## config.mk

```make
export PLATFORM = ihp-sg13g2
export DESIGN_NAME = adt7420_temp_reader
export DESIGN_NICKNAME = d
export VERILOG_FILES = /design/src/rtl/adt7420_pkg.sv /design/src/rtl/i2c_bit_timer.sv /design/src/rtl/adt7420_temp_reader.sv
export SDC_FILE = /design/constraint.sdc
export NUM_CORES = 1
export LEC_CHECK = 0
export ABC_AREA = 0
export BUFFER_PORTS_ARGS = -buffer_cell sg13g2_buf_1
export CORE_AREA = 35 35 127 130
export DETAILED_ROUTE_END_ITERATION = 8
export DIE_AREA = 0 0 162 165
export PLACE_DENSITY = 0.81
export SKIP_CTS_REPAIR_TIMING = 1
export SLEW_MARGIN = 20
export SYNTH_ARGS = -nofsm -noshare
export SYNTH_HDL_FRONTEND = slang
export SYNTH_SLANG_ARGS = --single-unit
export TNS_END_PERCENT = 20
```

## constraint.sdc

```tcl
create_clock -name clk_200kHz -period 3.3 [get_ports clk_200kHz]
set_input_delay 0.165 -clock clk_200kHz [delete_from_list [all_inputs] [get_ports clk_200kHz]]
set_output_delay 0.165 -clock clk_200kHz [all_outputs]
set_load 0.02 [all_outputs]
```

## src/rtl/adt7420_pkg.sv

```systemverilog
// adt7420_pkg: shared types and constants for the ADT7420 temperature reader
package adt7420_pkg;
  typedef enum logic [3:0] {
    IDLE, START, ADDR, ADDR_ACK, RD_MSB, MSB_ACK, RD_LSB, LSB_NACK, STOP
  } i2c_state_t;
  localparam logic [6:0] ADT7420_ADDR = 7'h4B;
  localparam logic I2C_READ = 1'b1;
  localparam int TEMP_W = 13;
endpackage

```

## src/rtl/i2c_bit_timer.sv

```systemverilog
// i2c_bit_timer: per-slot phase counter and bit counter with slot strobes
// Ports: clk/rst_n (sync, active-low), clear restarts slot 0 bit 0;
// phase/bit_cnt give position; slot_start (p=0), drive_pt (p=HALF/2),
// sample_pt (p=HALF+HALF/2), slot_end (last phase) are single-cycle strobes.
module i2c_bit_timer #(
  parameter int HALF_PERIOD = 10,
  localparam int PW = $clog2(2 * HALF_PERIOD)
) (
  input  logic          clk,
  input  logic          rst_n,
  input  logic          clear,
  output logic [PW-1:0] phase,
  output logic [2:0]    bit_cnt,
  output logic          slot_start,
  output logic          drive_pt,
  output logic          sample_pt,
  output logic          slot_end
);
  localparam logic [PW-1:0] LAST_P = PW'(2 * HALF_PERIOD - 1);
  localparam logic [PW-1:0] DRIVE_P = PW'(HALF_PERIOD / 2);
  localparam logic [PW-1:0] SAMPLE_P = PW'(HALF_PERIOD + HALF_PERIOD / 2);
  assign slot_start = phase == '0;
  assign drive_pt = phase == DRIVE_P;
  assign sample_pt = phase == SAMPLE_P;
  assign slot_end = phase == LAST_P;
  always_ff @(posedge clk) begin
    if (!rst_n || clear) begin
      phase <= '0;
      bit_cnt <= '0;
    end else begin
      phase <= slot_end ? '0 : phase + 1'b1;
      bit_cnt <= bit_cnt + {2'b00, slot_end};
    end
  end
endmodule

```

## src/rtl/adt7420_temp_reader.sv

```systemverilog
// adt7420_temp_reader: I2C master reading the ADT7420 16-bit temperature register
// Ports: clk_200kHz (only clock), rst_n (sync, active-low), start (request a read,
// sampled in IDLE), sda_in (synchronised SDA level); sda_oe (1 = pull SDA low),
// scl (push-pull), busy, valid (1-cycle pulse on update), ack_error (address NACK,
// held until next accepted start), temp_data (sensor bits [15:3], 0.0625 C/LSB).
module adt7420_temp_reader
  import adt7420_pkg::*;
#(
  parameter logic [6:0] DEV_ADDR = ADT7420_ADDR,
  parameter int HALF_PERIOD = 10
) (
  input  logic              clk_200kHz,
  input  logic              rst_n,
  input  logic              start,
  input  logic              sda_in,
  output logic              sda_oe,
  output logic              scl,
  output logic              busy,
  output logic              valid,
  output logic              ack_error,
  output logic [TEMP_W-1:0] temp_data
);
  localparam int PW = $clog2(2 * HALF_PERIOD);
  localparam logic [PW-1:0] SCL_RISE = PW'(HALF_PERIOD);
  localparam logic [PW-1:0] DRIVE_P = PW'(HALF_PERIOD / 2);
  localparam logic [PW-1:0] SAMPLE_P = PW'(HALF_PERIOD + HALF_PERIOD / 2);
  localparam logic [7:0] ADDR_BYTE = {DEV_ADDR, I2C_READ};
  i2c_state_t state, nextState;
  logic [PW-1:0] phase;
  logic [2:0] bitCnt;
  logic slotStart, drivePt, samplePt, slotEnd, clear, lastBit, driveBit, heldOe;
  logic [15:0] shiftReg;
  logic [2:0] unusedBits;
  assign lastBit = &bitCnt;
  assign clear = (state == IDLE) || (nextState != state);
  assign unusedBits = shiftReg[2:0];
  i2c_bit_timer #(.HALF_PERIOD(HALF_PERIOD)) timer (
    .clk(clk_200kHz),
    .rst_n(rst_n),
    .clear(clear),
    .phase(phase),
    .bit_cnt(bitCnt),
    .slot_start(slotStart),
    .drive_pt(drivePt),
    .sample_pt(samplePt),
    .slot_end(slotEnd)
  );
  always_ff @(posedge clk_200kHz) state <= !rst_n ? IDLE : nextState;
  // driveBit is the SDA pull-low level applied from the drive point of a slot;
  // START leaves it at 1 so SDA stays low into the first address bit.
  always_comb begin
    nextState = state;
    driveBit = 1'b0;
    unique case (state)
      IDLE:     nextState = start ? START : IDLE;
      START: begin
        driveBit = 1'b1;
        nextState = slotEnd ? ADDR : START;
      end
      ADDR: begin
        driveBit = ~ADDR_BYTE[~bitCnt];
        nextState = (slotEnd && lastBit) ? ADDR_ACK : ADDR;
      end
      ADDR_ACK: nextState = slotEnd ? (ack_error ? STOP : RD_MSB) : ADDR_ACK;
      RD_MSB:   nextState = (slotEnd && lastBit) ? MSB_ACK : RD_MSB;
      MSB_ACK: begin
        driveBit = 1'b1;
        nextState = slotEnd ? RD_LSB : MSB_ACK;
      end
      RD_LSB:   nextState = (slotEnd && lastBit) ? LSB_NACK : RD_LSB;
      LSB_NACK: nextState = slotEnd ? STOP : LSB_NACK;
      STOP:     nextState = slotEnd ? IDLE : STOP;
      default:  nextState = IDLE;
    endcase
    busy = state != IDLE;
    scl = (state == IDLE || state == START) ? 1'b1 : phase >= SCL_RISE;
    sda_oe = (state == IDLE) ? 1'b0 :
             (state == START) ? phase >= SCL_RISE :
             (state == STOP) ? (phase >= DRIVE_P && phase < SAMPLE_P) :
             drivePt ? driveBit : heldOe;
  end
  always_ff @(posedge clk_200kHz) begin
    if (!rst_n) begin
      heldOe <= 1'b0;
      shiftReg <= '0;
      ack_error <= 1'b0;
      valid <= 1'b0;
      temp_data <= '0;
    end else begin
      valid <= 1'b0;
      heldOe <= (state == IDLE) ? 1'b0 : drivePt ? driveBit : heldOe;
      if (state == START && slotStart)
        shiftReg <= '0;
      else if ((state == RD_MSB || state == RD_LSB) && samplePt)
        shiftReg <= {shiftReg[14:0], sda_in};
      if (state == IDLE && start)
        ack_error <= 1'b0;
      else if (state == ADDR_ACK && samplePt && sda_in)
        ack_error <= 1'b1;
      if (state == STOP && slotEnd && !ack_error) begin
        temp_data <= shiftReg[15:3];
        valid <= 1'b1;
      end
    end
  end
endmodule

```

==> results.sh, run 1 <==
export IMPL_place_detailed_hpwl_um=5210
export IMPL_tritoncts_clock_tree="done"
export IMPL_power_ir_vdd_worst_mv=5.49
export IMPL_layout_area_overhead_vs_synth_pct=11.6
export IMPL_drt_vias_per_instance=5.51
export IMPL_grt_pass1_vias=1703
export IMPL_clock_tree_htree_level_count=3
export IMPL_max_freq_mhz=553
export IMPL_synthesis_yosys_warnings=1
export IMPL_critPathKind="reg2reg"
export IMPL_timing_setup_tns_ns=0
export IMPL_design_die_area_sq_mm=0.0267
export IMPL_number_of_nets_still_failing_antenna_checks_after_routing=0
export IMPL_top_level_ports=22
export IMPL_timing_critical_path_arrival_ns=1.92
export IMPL_worstHoldPathType="in2reg"
export IMPL_stdcell_area_sq_mm=0.00457
export IMPL_hold_path_depth=3
export IMPL_yosys_cell_count_top_type="sg13g2_dfrbpq_1"
export IMPL_drt_pass1_iterations=4
export IMPL_synth_area_per_cell_sq_um=17.6
export IMPL_clock_root_buffer="sg13g2_buf_4"
export IMPL_postSynthRegisterBits=44
export IMPL_drt_wirelength_per_cell_um=21.5
export IMPL_synth_seq_area_share_pct=52.6
export IMPL_worst_r2r_endpoint="temp_data[12]"
export IMPL_period_minus_slack_ns=1.81
export IMPL_nFillCells=468
export IMPL_post_synth_instance_area_sq_mm=0.00410
export IMPL_yosys_top_cells_area="sg13g2_dfrbpq_1 (53%), sg13g2_nand2_1 (7.6%), sg13g2_a21oi_1 (5.1%), sg13g2_and2_1 (4.4%), sg13g2_mux2_1 (4.0%)"
export IMPL_grt_antenna_before_repair=0
export IMPL_multi_input_comb_area_sq_mm=0.00166
export IMPL_gp_congestion=0.462
export IMPL_drive_above_1_share_pct=5.50
export IMPL_number_of_tap_instances=0
export IMPL_fin_crit_sh_pct=54.8
export IMPL_report_final_setup_viol=0
export IMPL_synth_top_cell_by_area="sg13g2_dfrbpq_1"
export IMPL_hold_violations=0
export IMPL_post_synth_inst_count=233
export IMPL_placement_io_buffers=21
export IMPL_critical_path_endpoint_type="flip-flop"
export IMPL_crit_path_start_kind="flip-flop"
export IMPL_route_vias_total=1703
export IMPL_global_route_wire_length_before_repair_um=10600
export IMPL_grt_setup_unrepaired="no"
export IMPL_synth_distinct_cells=34
export IMPL_timing_max_transition_violations_final=0
export IMPL_die_h_um=165
export IMPL_max_slew_margin_pct=80.0
export IMPL_floorplan_core_area_sq_mm=0.00832
export IMPL_run_status="finished, final reports clean"
export IMPL_max_fanout_violation_count=0
export IMPL_timing_max_cap_violations=0
export IMPL_std_cell_rows=24
export IMPL_clkLatencyLatePin_ns=0.23
export IMPL_cts_max_path_buffers=2
export IMPL_grt_util_all_layers_pct=3.54
export IMPL_leakagePower_nw=248
export IMPL_required_worst_endpoint_ns=3.41
export IMPL_start_util_pct=49.3
export IMPL_grt_max_degree=9
export IMPL_skew_ns=0.00632
export IMPL_min_to="shiftReg[0]"
export IMPL_cts_buffers_inserted=9
export IMPL_area_sequential_sq_mm=0.00216
export IMPL_synth_common_cells="sg13g2_dfrbpq_1 (44), sg13g2_nand2_1 (43), sg13g2_a21oi_1 (23)"
export IMPL_drc=0
export IMPL_worst_slew_pin_transition_ns=0.501
export IMPL_cts_reportedPaths_clkPinSlew_ns=0.05
export IMPL_grt_ovfl_total=0
export IMPL_detailedRoute_firstIterationViolations=127
export IMPL_postPlaceCellArea_sq_mm=0.00442
export IMPL_design_final_nets=311
export IMPL_worst_reg2reg_startpoint="timer.phase[0]"
export IMPL_cp_max_fo=8
export IMPL_floorplan_die_width_um=162
export IMPL_hold_path_startpoint="sda_in"
export IMPL_synth_main_ff_cell="sg13g2_dfrbpq_1"
export IMPL_number_of_diodes=0
export IMPL_worst_r2r_path_depth=6
export IMPL_routed_wirelength_um=6650
export IMPL_power_per_cell_area_mw_per_mm2=213
export IMPL_synth_top_cell_area_share_pct=52.6
export IMPL_clock_sinks=44
export IMPL_r2r_slack_ns=1.49
[area by class of cell]
class,instances,area share (%)
Sequential cell,44,47.1
Clock buffer,9,2.86
Tie cell,44,6.98
Clock inverter,4,0.476
Multi-Input combinational cell,168,36.3
Inverter,6,0.833
Timing Repair Buffer,34,5.39
[stage by stage]
| step | total power [W] | util, % | setup WS [ns] | instances | hold WS (ns) |
|---|---|---|---|---|---|
| 6_report | 0.000973 | 55.0 | 1.49 | 309 | 0.138 |
| 5_1_grt | 0.00101 | 55.0 | 1.32 | 309 | 0.120 |
| 4_1_cts | 0.000980 | 55.0 | 1.46 | 309 | 0.124 |
| 3_5_place_dp | 0.000759 | 53.2 | 1.49 | 296 | 0.289 |
| 3_3_place_gp | 0.000758 | 53.2 | 1.61 | 296 | 0.283 |
| 2_1_floorplan | 0.000753 | - | 2.13 | 276 | 0.270 |
[flip-flops by register name, indices dropped and copies added, names as in the netlist]
| name | cells |
|---|---|
| shiftReg | 16 |
| temp_data | 13 |
| timer.phase | 5 |
| state | 4 |
| timer.bit_cnt | 3 |
| ack_error | 1 |
| heldOe | 1 |
| valid | 1 |
[layer usage]
| layer | share of wire (%) | wire length (um) | track usage, % | vias up |
|---|---|---|---|---|
| Metal5 | 0 | 0 | 0 | - |
| Metal4 | 2.6 | 174 | 0 | 0 |
| Metal3 | 42 | 2820 | 5.20 | 37 |
| Metal2 | 55 | 3650 | 9.45 | 746 |
| Metal1 | - | - | - | 920 |
[where the power goes]
part	switching [W]	internal [W]	total, W
registers	0.00000140	0.000721	0.000722
clock network	0.000119	0.000104	0.000223
logic	0.0000211	0.00000693	0.0000280
total	0.000141	0.000832	0.000973
[worst max path at each step]
stage                   start       endpoint  slack, ns
2_1_floorplan  timer.phase[0]  temp_data[10]       2.13
3_3_place_gp   timer.phase[0]  temp_data[12]       1.61
3_5_place_dp   timer.phase[0]  temp_data[12]       1.49
4_1_cts        timer.phase[0]  temp_data[12]       1.46
5_1_grt        timer.phase[0]  temp_data[12]       1.32
6_report       timer.phase[0]  temp_data[12]       1.49
[cell families after synthesis]
family	Yosys count	share of synthesized area, %
other	1	0.177
AO/OA/AOI/OAI	32	7.62
multiplexers	13	5.93
buffers and inverters	20	6.64
AND/OR/NAND/NOR	114	23.8
flip-flops	44	52.6
XOR/XNOR	9	3.19
[cell usage in the layout, fill, tap and decap left out, types with 4 or more instances in the layout]
master / count
sg13g2_mux2_1: 9
sg13g2_nand2_1: 43
sg13g2_nand4_1: 6
sg13g2_tiehi: 44
sg13g2_a21oi_1: 23
sg13g2_or2_1: 4
sg13g2_and2_1: 20
sg13g2_buf_4: 9
sg13g2_buf_1: 34
sg13g2_mux2_2: 4
sg13g2_o21ai_1: 4
sg13g2_dfrbpq_1: 44
sg13g2_nand2b_1: 6
sg13g2_nand3_1: 6
sg13g2_xnor2_1: 8
sg13g2_nor2_1: 15
sg13g2_inv_1: 9
[worst max-delay path: stages (launching register included)]
cell	delay [ns]
sg13g2_dfrbpq_1	0.29
sg13g2_nand2_2	0.10
sg13g2_nor4_2	0.24
sg13g2_nand4_1	0.51
sg13g2_buf_1	0.29
sg13g2_mux2_2	0.19
sg13g2_and2_1	0.08
Power figures use the tool's default switching activity.
==> run 2, diff against run 1 <==
==> constraint.sdc (replaced) <==
create_clock -name clk_200kHz -period 1.7 [get_ports clk_200kHz]
set_input_delay 0.085 -clock clk_200kHz [delete_from_list [all_inputs] [get_ports clk_200kHz]]
set_output_delay 0.085 -clock clk_200kHz [all_outputs]
set_load 0.02 [all_outputs]
==> results.sh, run 2 (synthesis results as in run 1) <==
export IMPL_crit_path_start_kind="flip-flop"
export IMPL_clock_sinks=44
export IMPL_max_slew_margin_pct=85.4
export IMPL_route_vias_total=1656
export IMPL_hold_path_depth=3
export IMPL_power_per_cell_area_mw_per_mm2=411
export IMPL_fin_crit_sh_pct=86.1
export IMPL_drc=0
export IMPL_wl_metal2_um=3760
export IMPL_die_h_um=165
export IMPL_placement_io_buffers=21
export IMPL_cts_reportedPaths_clkPinSlew_ns=0.05
export IMPL_cp_max_fo=8
export IMPL_grt_setup_unrepaired="no"
export IMPL_largest_reg_flops=16
export IMPL_hold_violations=0
export IMPL_grt_ovfl_total=0
export IMPL_biggest_registers_after_layout="shiftReg (16), temp_data (13), timer.phase (5)"
export IMPL_routed_wirelength_um=6670
export IMPL_grt_util_all_layers_pct=3.55
export IMPL_number_of_nets_still_failing_antenna_checks_after_routing=0
export IMPL_layout_cells_most_common_list="sg13g2_dfrbpq_1 (44), sg13g2_tiehi (44), sg13g2_nand2_1 (43), sg13g2_buf_1 (35), sg13g2_a21oi_1 (23)"
export IMPL_tritoncts_clock_tree="done"
export IMPL_grt_pass1_vias=1675
export IMPL_worst_slew_pin_transition_ns=0.366
export IMPL_std_cell_rows=24
export IMPL_report_power_total_w=0.00189
export IMPL_max_freq_mhz=684
export IMPL_number_of_tap_instances=0
export IMPL_timing_critical_path_arrival_ns=1.57
export IMPL_run_status="finished, final reports clean"
export IMPL_drt_pass1_iterations=4
export IMPL_drt_wirelength_per_cell_um=21.4
export IMPL_timing_setup_tns_ns=0
export IMPL_clock_root_buffer="sg13g2_buf_4"
export IMPL_clock_tree_htree_level_count=3
export IMPL_layout_area_overhead_vs_synth_pct=12.2
export IMPL_critical_path_endpoint_type="flip-flop"
export IMPL_cts_buffers_inserted=9
export IMPL_power_ir_vdd_worst_mv=2.51
export IMPL_critPathKind="reg2reg"
export IMPL_worst_r2r_path_depth=6
export IMPL_design_die_area_sq_mm=0.0267
export IMPL_grt_antenna_before_repair=0
export IMPL_drive_above_1_share_pct=5.79
export IMPL_max_fanout_violation_count=0
export IMPL_timing_max_transition_violations_final=0
export IMPL_gp_congestion=0.463
export IMPL_worstHoldPathType="in2reg"
export IMPL_place_detailed_hpwl_um=5310
export IMPL_number_of_diodes=0
export IMPL_global_route_wire_length_before_repair_um=10700
export IMPL_regMostFlops="shiftReg"
export IMPL_grt_max_degree=9
export IMPL_floorplan_core_area_sq_mm=0.00832
export IMPL_nFillCells=455
export IMPL_report_final_setup_viol=0
export IMPL_cts_max_path_buffers=2
export IMPL_drt_vias_per_instance=5.32
export IMPL_highest_layer="Metal4"
export IMPL_start_util_pct=49.3
export IMPL_required_worst_endpoint_ns=1.81
export IMPL_clkLatencyLatePin_ns=0.23
export IMPL_period_minus_slack_ns=1.46
export IMPL_design_final_nets=313
export IMPL_floorplan_die_width_um=162
export IMPL_leakagePower_nw=249
export IMPL_detailedRoute_firstIterationViolations=101
export IMPL_total_length_of_routed_metal3_wires_um=2820
export IMPL_wl_metal4_um=90
export IMPL_skew_ns=0.00308
export IMPL_timing_max_cap_violations=0
export IMPL_top_level_ports=22
## run 2: changes by cell type in the layout (fill, tap and decap cells not counted), sizes merged
| cell | previous run | this run |
|---|---|---|
| buf | 43 | 45 |
## run 2: area by class of cell
| cell class | count | area, sq um | area share, % |
|---|---|---|---|
| Sequential cell | 44 | 2160 | 46.9 |
| Multi-Input combinational cell | 168 | 1660 | 36.2 |
| Tie cell | 44 | 319 | 6.95 |
| Timing Repair Buffer | 36 | 269 | 5.84 |
| Clock buffer | 9 | 131 | 2.84 |
| Inverter | 6 | 38.1 | 0.829 |
| Clock inverter | 4 | 21.8 | 0.474 |
## run 2: power breakdown
part           internal [W]  total [W]  switching (W)
clock              0.000202   0.000433       0.000231
sequential          0.00140    0.00140     0.00000387
combinational     0.0000134  0.0000532      0.0000397
total               0.00161    0.00189       0.000275
## run 2: final timing paths
path,from,to,slack (ns)
hold / removal,sda_in,shiftReg[0],0.06
hold reg to reg,shiftReg[0],shiftReg[1],0.30
setup / recovery,timer.phase[3],shiftReg[10],0.24
setup reg to reg,timer.phase[3],shiftReg[10],0.24
## run 2: stage by stage
step,hold slack [ns],util (%),cells,instance area (sq um),worst slack (ns)
global route,0.0407,55.3,311,4600,0.0914
finish,0.0571,55.3,311,4600,0.237
global placement,0.284,53.4,298,4440,0.334
floorplan,0.190,-,276,4410,0.535
detailed placement,0.296,53.4,298,4440,0.258
CTS,0.0507,55.3,311,4600,0.242
## run 2: worst max-delay path, cell delays in order, from the launching register on
cell             delay [ns]
sg13g2_dfrbpq_1        0.28
sg13g2_nand2_1         0.11
sg13g2_nor4_1          0.31
sg13g2_nand3_1         0.35
sg13g2_buf_4           0.18
sg13g2_nand2_1         0.05
sg13g2_a21oi_1         0.06
## run 2: per-layer routing
metal,vias up,track usage (%)
Metal2,719,9.26
Metal4,0,0
Metal5,-,0
Metal3,19,5.40
Metal1,918,-
==> run 3, diff against run 2 <==
--- a/config.mk
+++ b/config.mk
@@ -7,10 +7,12 @@
 export LEC_CHECK = 0
 export ABC_AREA = 0
 export BUFFER_PORTS_ARGS = -buffer_cell sg13g2_buf_1
-export CORE_AREA = 35 35 127 130
+export CELL_PAD_IN_SITES_DETAIL_PLACEMENT = 2
+export CELL_PAD_IN_SITES_GLOBAL_PLACEMENT = 2
+export CORE_AREA = 35 35 138 141
 export DETAILED_ROUTE_END_ITERATION = 8
-export DIE_AREA = 0 0 162 165
-export PLACE_DENSITY = 0.81
+export DIE_AREA = 0 0 173 176
+export PLACE_DENSITY = 0.9
 export SKIP_CTS_REPAIR_TIMING = 1
 export SLEW_MARGIN = 20
 export SYNTH_ARGS = -nofsm -noshare
==> results.sh, run 3 (synthesis results as in run 1) <==
export IMPL_worstHoldPathType="in2reg"
export IMPL_floorplan_die_width_um=173
export IMPL_power_per_cell_area_mw_per_mm2=413
export IMPL_number_of_tap_instances=0
export IMPL_drt_pass1_iterations=3
export IMPL_required_worst_endpoint_ns=1.62
export IMPL_top_level_ports=22
export IMPL_clock_tree_htree_level_count=3
export IMPL_critPathKind="reg2out"
export IMPL_grt_max_degree=9
export IMPL_placement_io_buffers=21
export IMPL_cp_buffers_inverters=2
export IMPL_leakagePower_nw=375
export IMPL_run_status="finished, final reports clean"
export IMPL_grt_ovfl_total=0
export IMPL_critPathMaxStageDelay_ns=0.23
export IMPL_worst_setup_path_startpoint="state[0]"
export IMPL_number_of_nets_still_failing_antenna_checks_after_routing=0
export IMPL_critical_path_top_delay_family="simple AND/OR/NAND/NOR gates"
export IMPL_number_of_diodes=0
export IMPL_die_h_um=176
export IMPL_skew_ns=0.00737
export IMPL_hold_violations=0
export IMPL_drt_wirelength_per_cell_um=25.2
export IMPL_drc=0
export IMPL_routed_wirelength_um=7900
export IMPL_timing_critical_path_mode_cell="sg13g2_buf_1"
export IMPL_tritoncts_clock_tree="done"
export IMPL_power_ir_vdd_worst_mv=4.11
export IMPL_layout_cells_most_common_list="sg13g2_dfrbpq_1 (44), sg13g2_tiehi (44), sg13g2_nand2_1 (43), sg13g2_buf_1 (37), sg13g2_a21oi_1 (23)"
export IMPL_period_minus_slack_ns=1.45
export IMPL_biggest_registers_after_layout="shiftReg (16), temp_data (13), timer.phase (5)"
export IMPL_drt_vias_per_instance=5.37
export IMPL_start_util_pct=39.1
export IMPL_max_slew_margin_pct=85.4
export IMPL_clkLatencyLatePin_ns=0.23
export IMPL_crit_path_start_kind="flip-flop"
export IMPL_cts_reportedPaths_clkPinSlew_ns=0.05
export IMPL_timing_setup_tns_ns=0
export IMPL_cts_max_path_buffers=2
export IMPL_fin_crit_sh_pct=85.4
export IMPL_timing_max_cap_violations=0
export IMPL_std_cell_rows=27
export IMPL_max_freq_mhz=689
export IMPL_timing_max_transition_violations_final=0
export IMPL_report_final_setup_viol=0
export IMPL_largest_reg_flops=16
export IMPL_cts_buffers_inserted=9
export IMPL_detailedRoute_firstIterationViolations=58
export IMPL_regMostFlops="shiftReg"
export IMPL_crit_slowest_cell="sg13g2_dfrbpq_1"
export IMPL_place_detailed_hpwl_um=6300
export IMPL_floorplan_core_area_sq_mm=0.0105
export IMPL_critical_path_endpoint_type="primary output"
export IMPL_worst_reg2reg_startpoint="timer.phase[2]"
export IMPL_grt_setup_unrepaired="no"
export IMPL_max_fanout_violation_count=0
export IMPL_post_placement_worst_setup_slack_ns=0.249
export IMPL_gp_congestion=0.479
export IMPL_clock_root_buffer="sg13g2_buf_4"
export IMPL_grt_antenna_before_repair=0
export IMPL_timing_critical_path_arrival_ns=1.37
export IMPL_route_vias_total=1682
export IMPL_worst_slew_pin_transition_ns=0.367
export IMPL_drive_above_1_share_pct=5.75
export IMPL_design_final_nets=315
export IMPL_design_die_area_sq_mm=0.0304
export IMPL_cp_max_fo=5
export IMPL_layout_area_overhead_vs_synth_pct=12.4
export IMPL_critical_path_cell_chain="buf_1 > or2_1 > nor4_1 > a221oi_1 > nand3b_1 > a22oi_1 > buf_1"
export IMPL_global_route_wire_length_before_repair_um=12800
export IMPL_finalWorstSetupSlack_ns=0.248
export IMPL_hold_path_startpoint="sda_in"
export IMPL_grt_pass1_vias=1948
export IMPL_grt_util_all_layers_pct=3.66
export IMPL_clock_sinks=44
==> run 3: cell types whose count changed in the layout (fill, tap and decap cells not counted), sizes merged <==
cell and change:
buf +2
==> run 3: worst paths after layout <==
check | to | slack (ns) | cells past startpoint
worst max-delay path | sda_oe | 0.25 | 7
worst min-delay path | shiftReg[0] | 0.05 | 3
worst max register to register | temp_data[0] | 0.26 | 6
worst min register to register | shiftReg[1] | 0.31 | 2
==> run 3: tightest hold or removal path, stage by stage <==
cell	delay (ns)
sg13g2_buf_1	0.07
sg13g2_nand2_1	0.04
sg13g2_a21oi_1	0.05
==> run 3: per-stage QoR <==
step / std cells / hold WS [ns] / power (W) / cell area [sq um] / utilization [%]
CTS: 313 / 0.0476 / 0.00192 / 4600 / 43.9
detailed placement: 300 / 0.294 / 0.00148 / 4450 / 42.5
global placement: 300 / 0.286 / 0.00147 / 4450 / 42.5
global route: 313 / 0.0323 / 0.00197 / 4600 / 43.9
finish: 313 / 0.0496 / 0.00190 / 4600 / 43.9
floorplan: 276 / 0.190 / 0.00146 / 4410 / -
==> run 3: area by class of cell <==
type                       instances  area [sq um]
fill                             704          5880
timing repair buffer              38           278
tie                               44           319
inverter                           6          38.1
clock buffer                       9           131
clock inverter                     4          21.8
sequential                        44          2160
multi-input combinational        168          1660
==> run 3: power breakdown <==
| group | internal (W) | switching [W] |
|---|---|---|
| logic | 0.0000134 | 0.0000424 |
| registers | 0.00140 | 0.00000365 |
| clock network | 0.000202 | 0.000239 |
| total | 0.00161 | 0.000285 |
==> run 3: per-layer routing <==
layer	track usage, %	routed length, um	vias to the layer above
Metal1	-	-	927
Metal2	9.19	4400	749
Metal3	5.82	3470	6
Metal4	0	28	0
Metal5	0	0	-
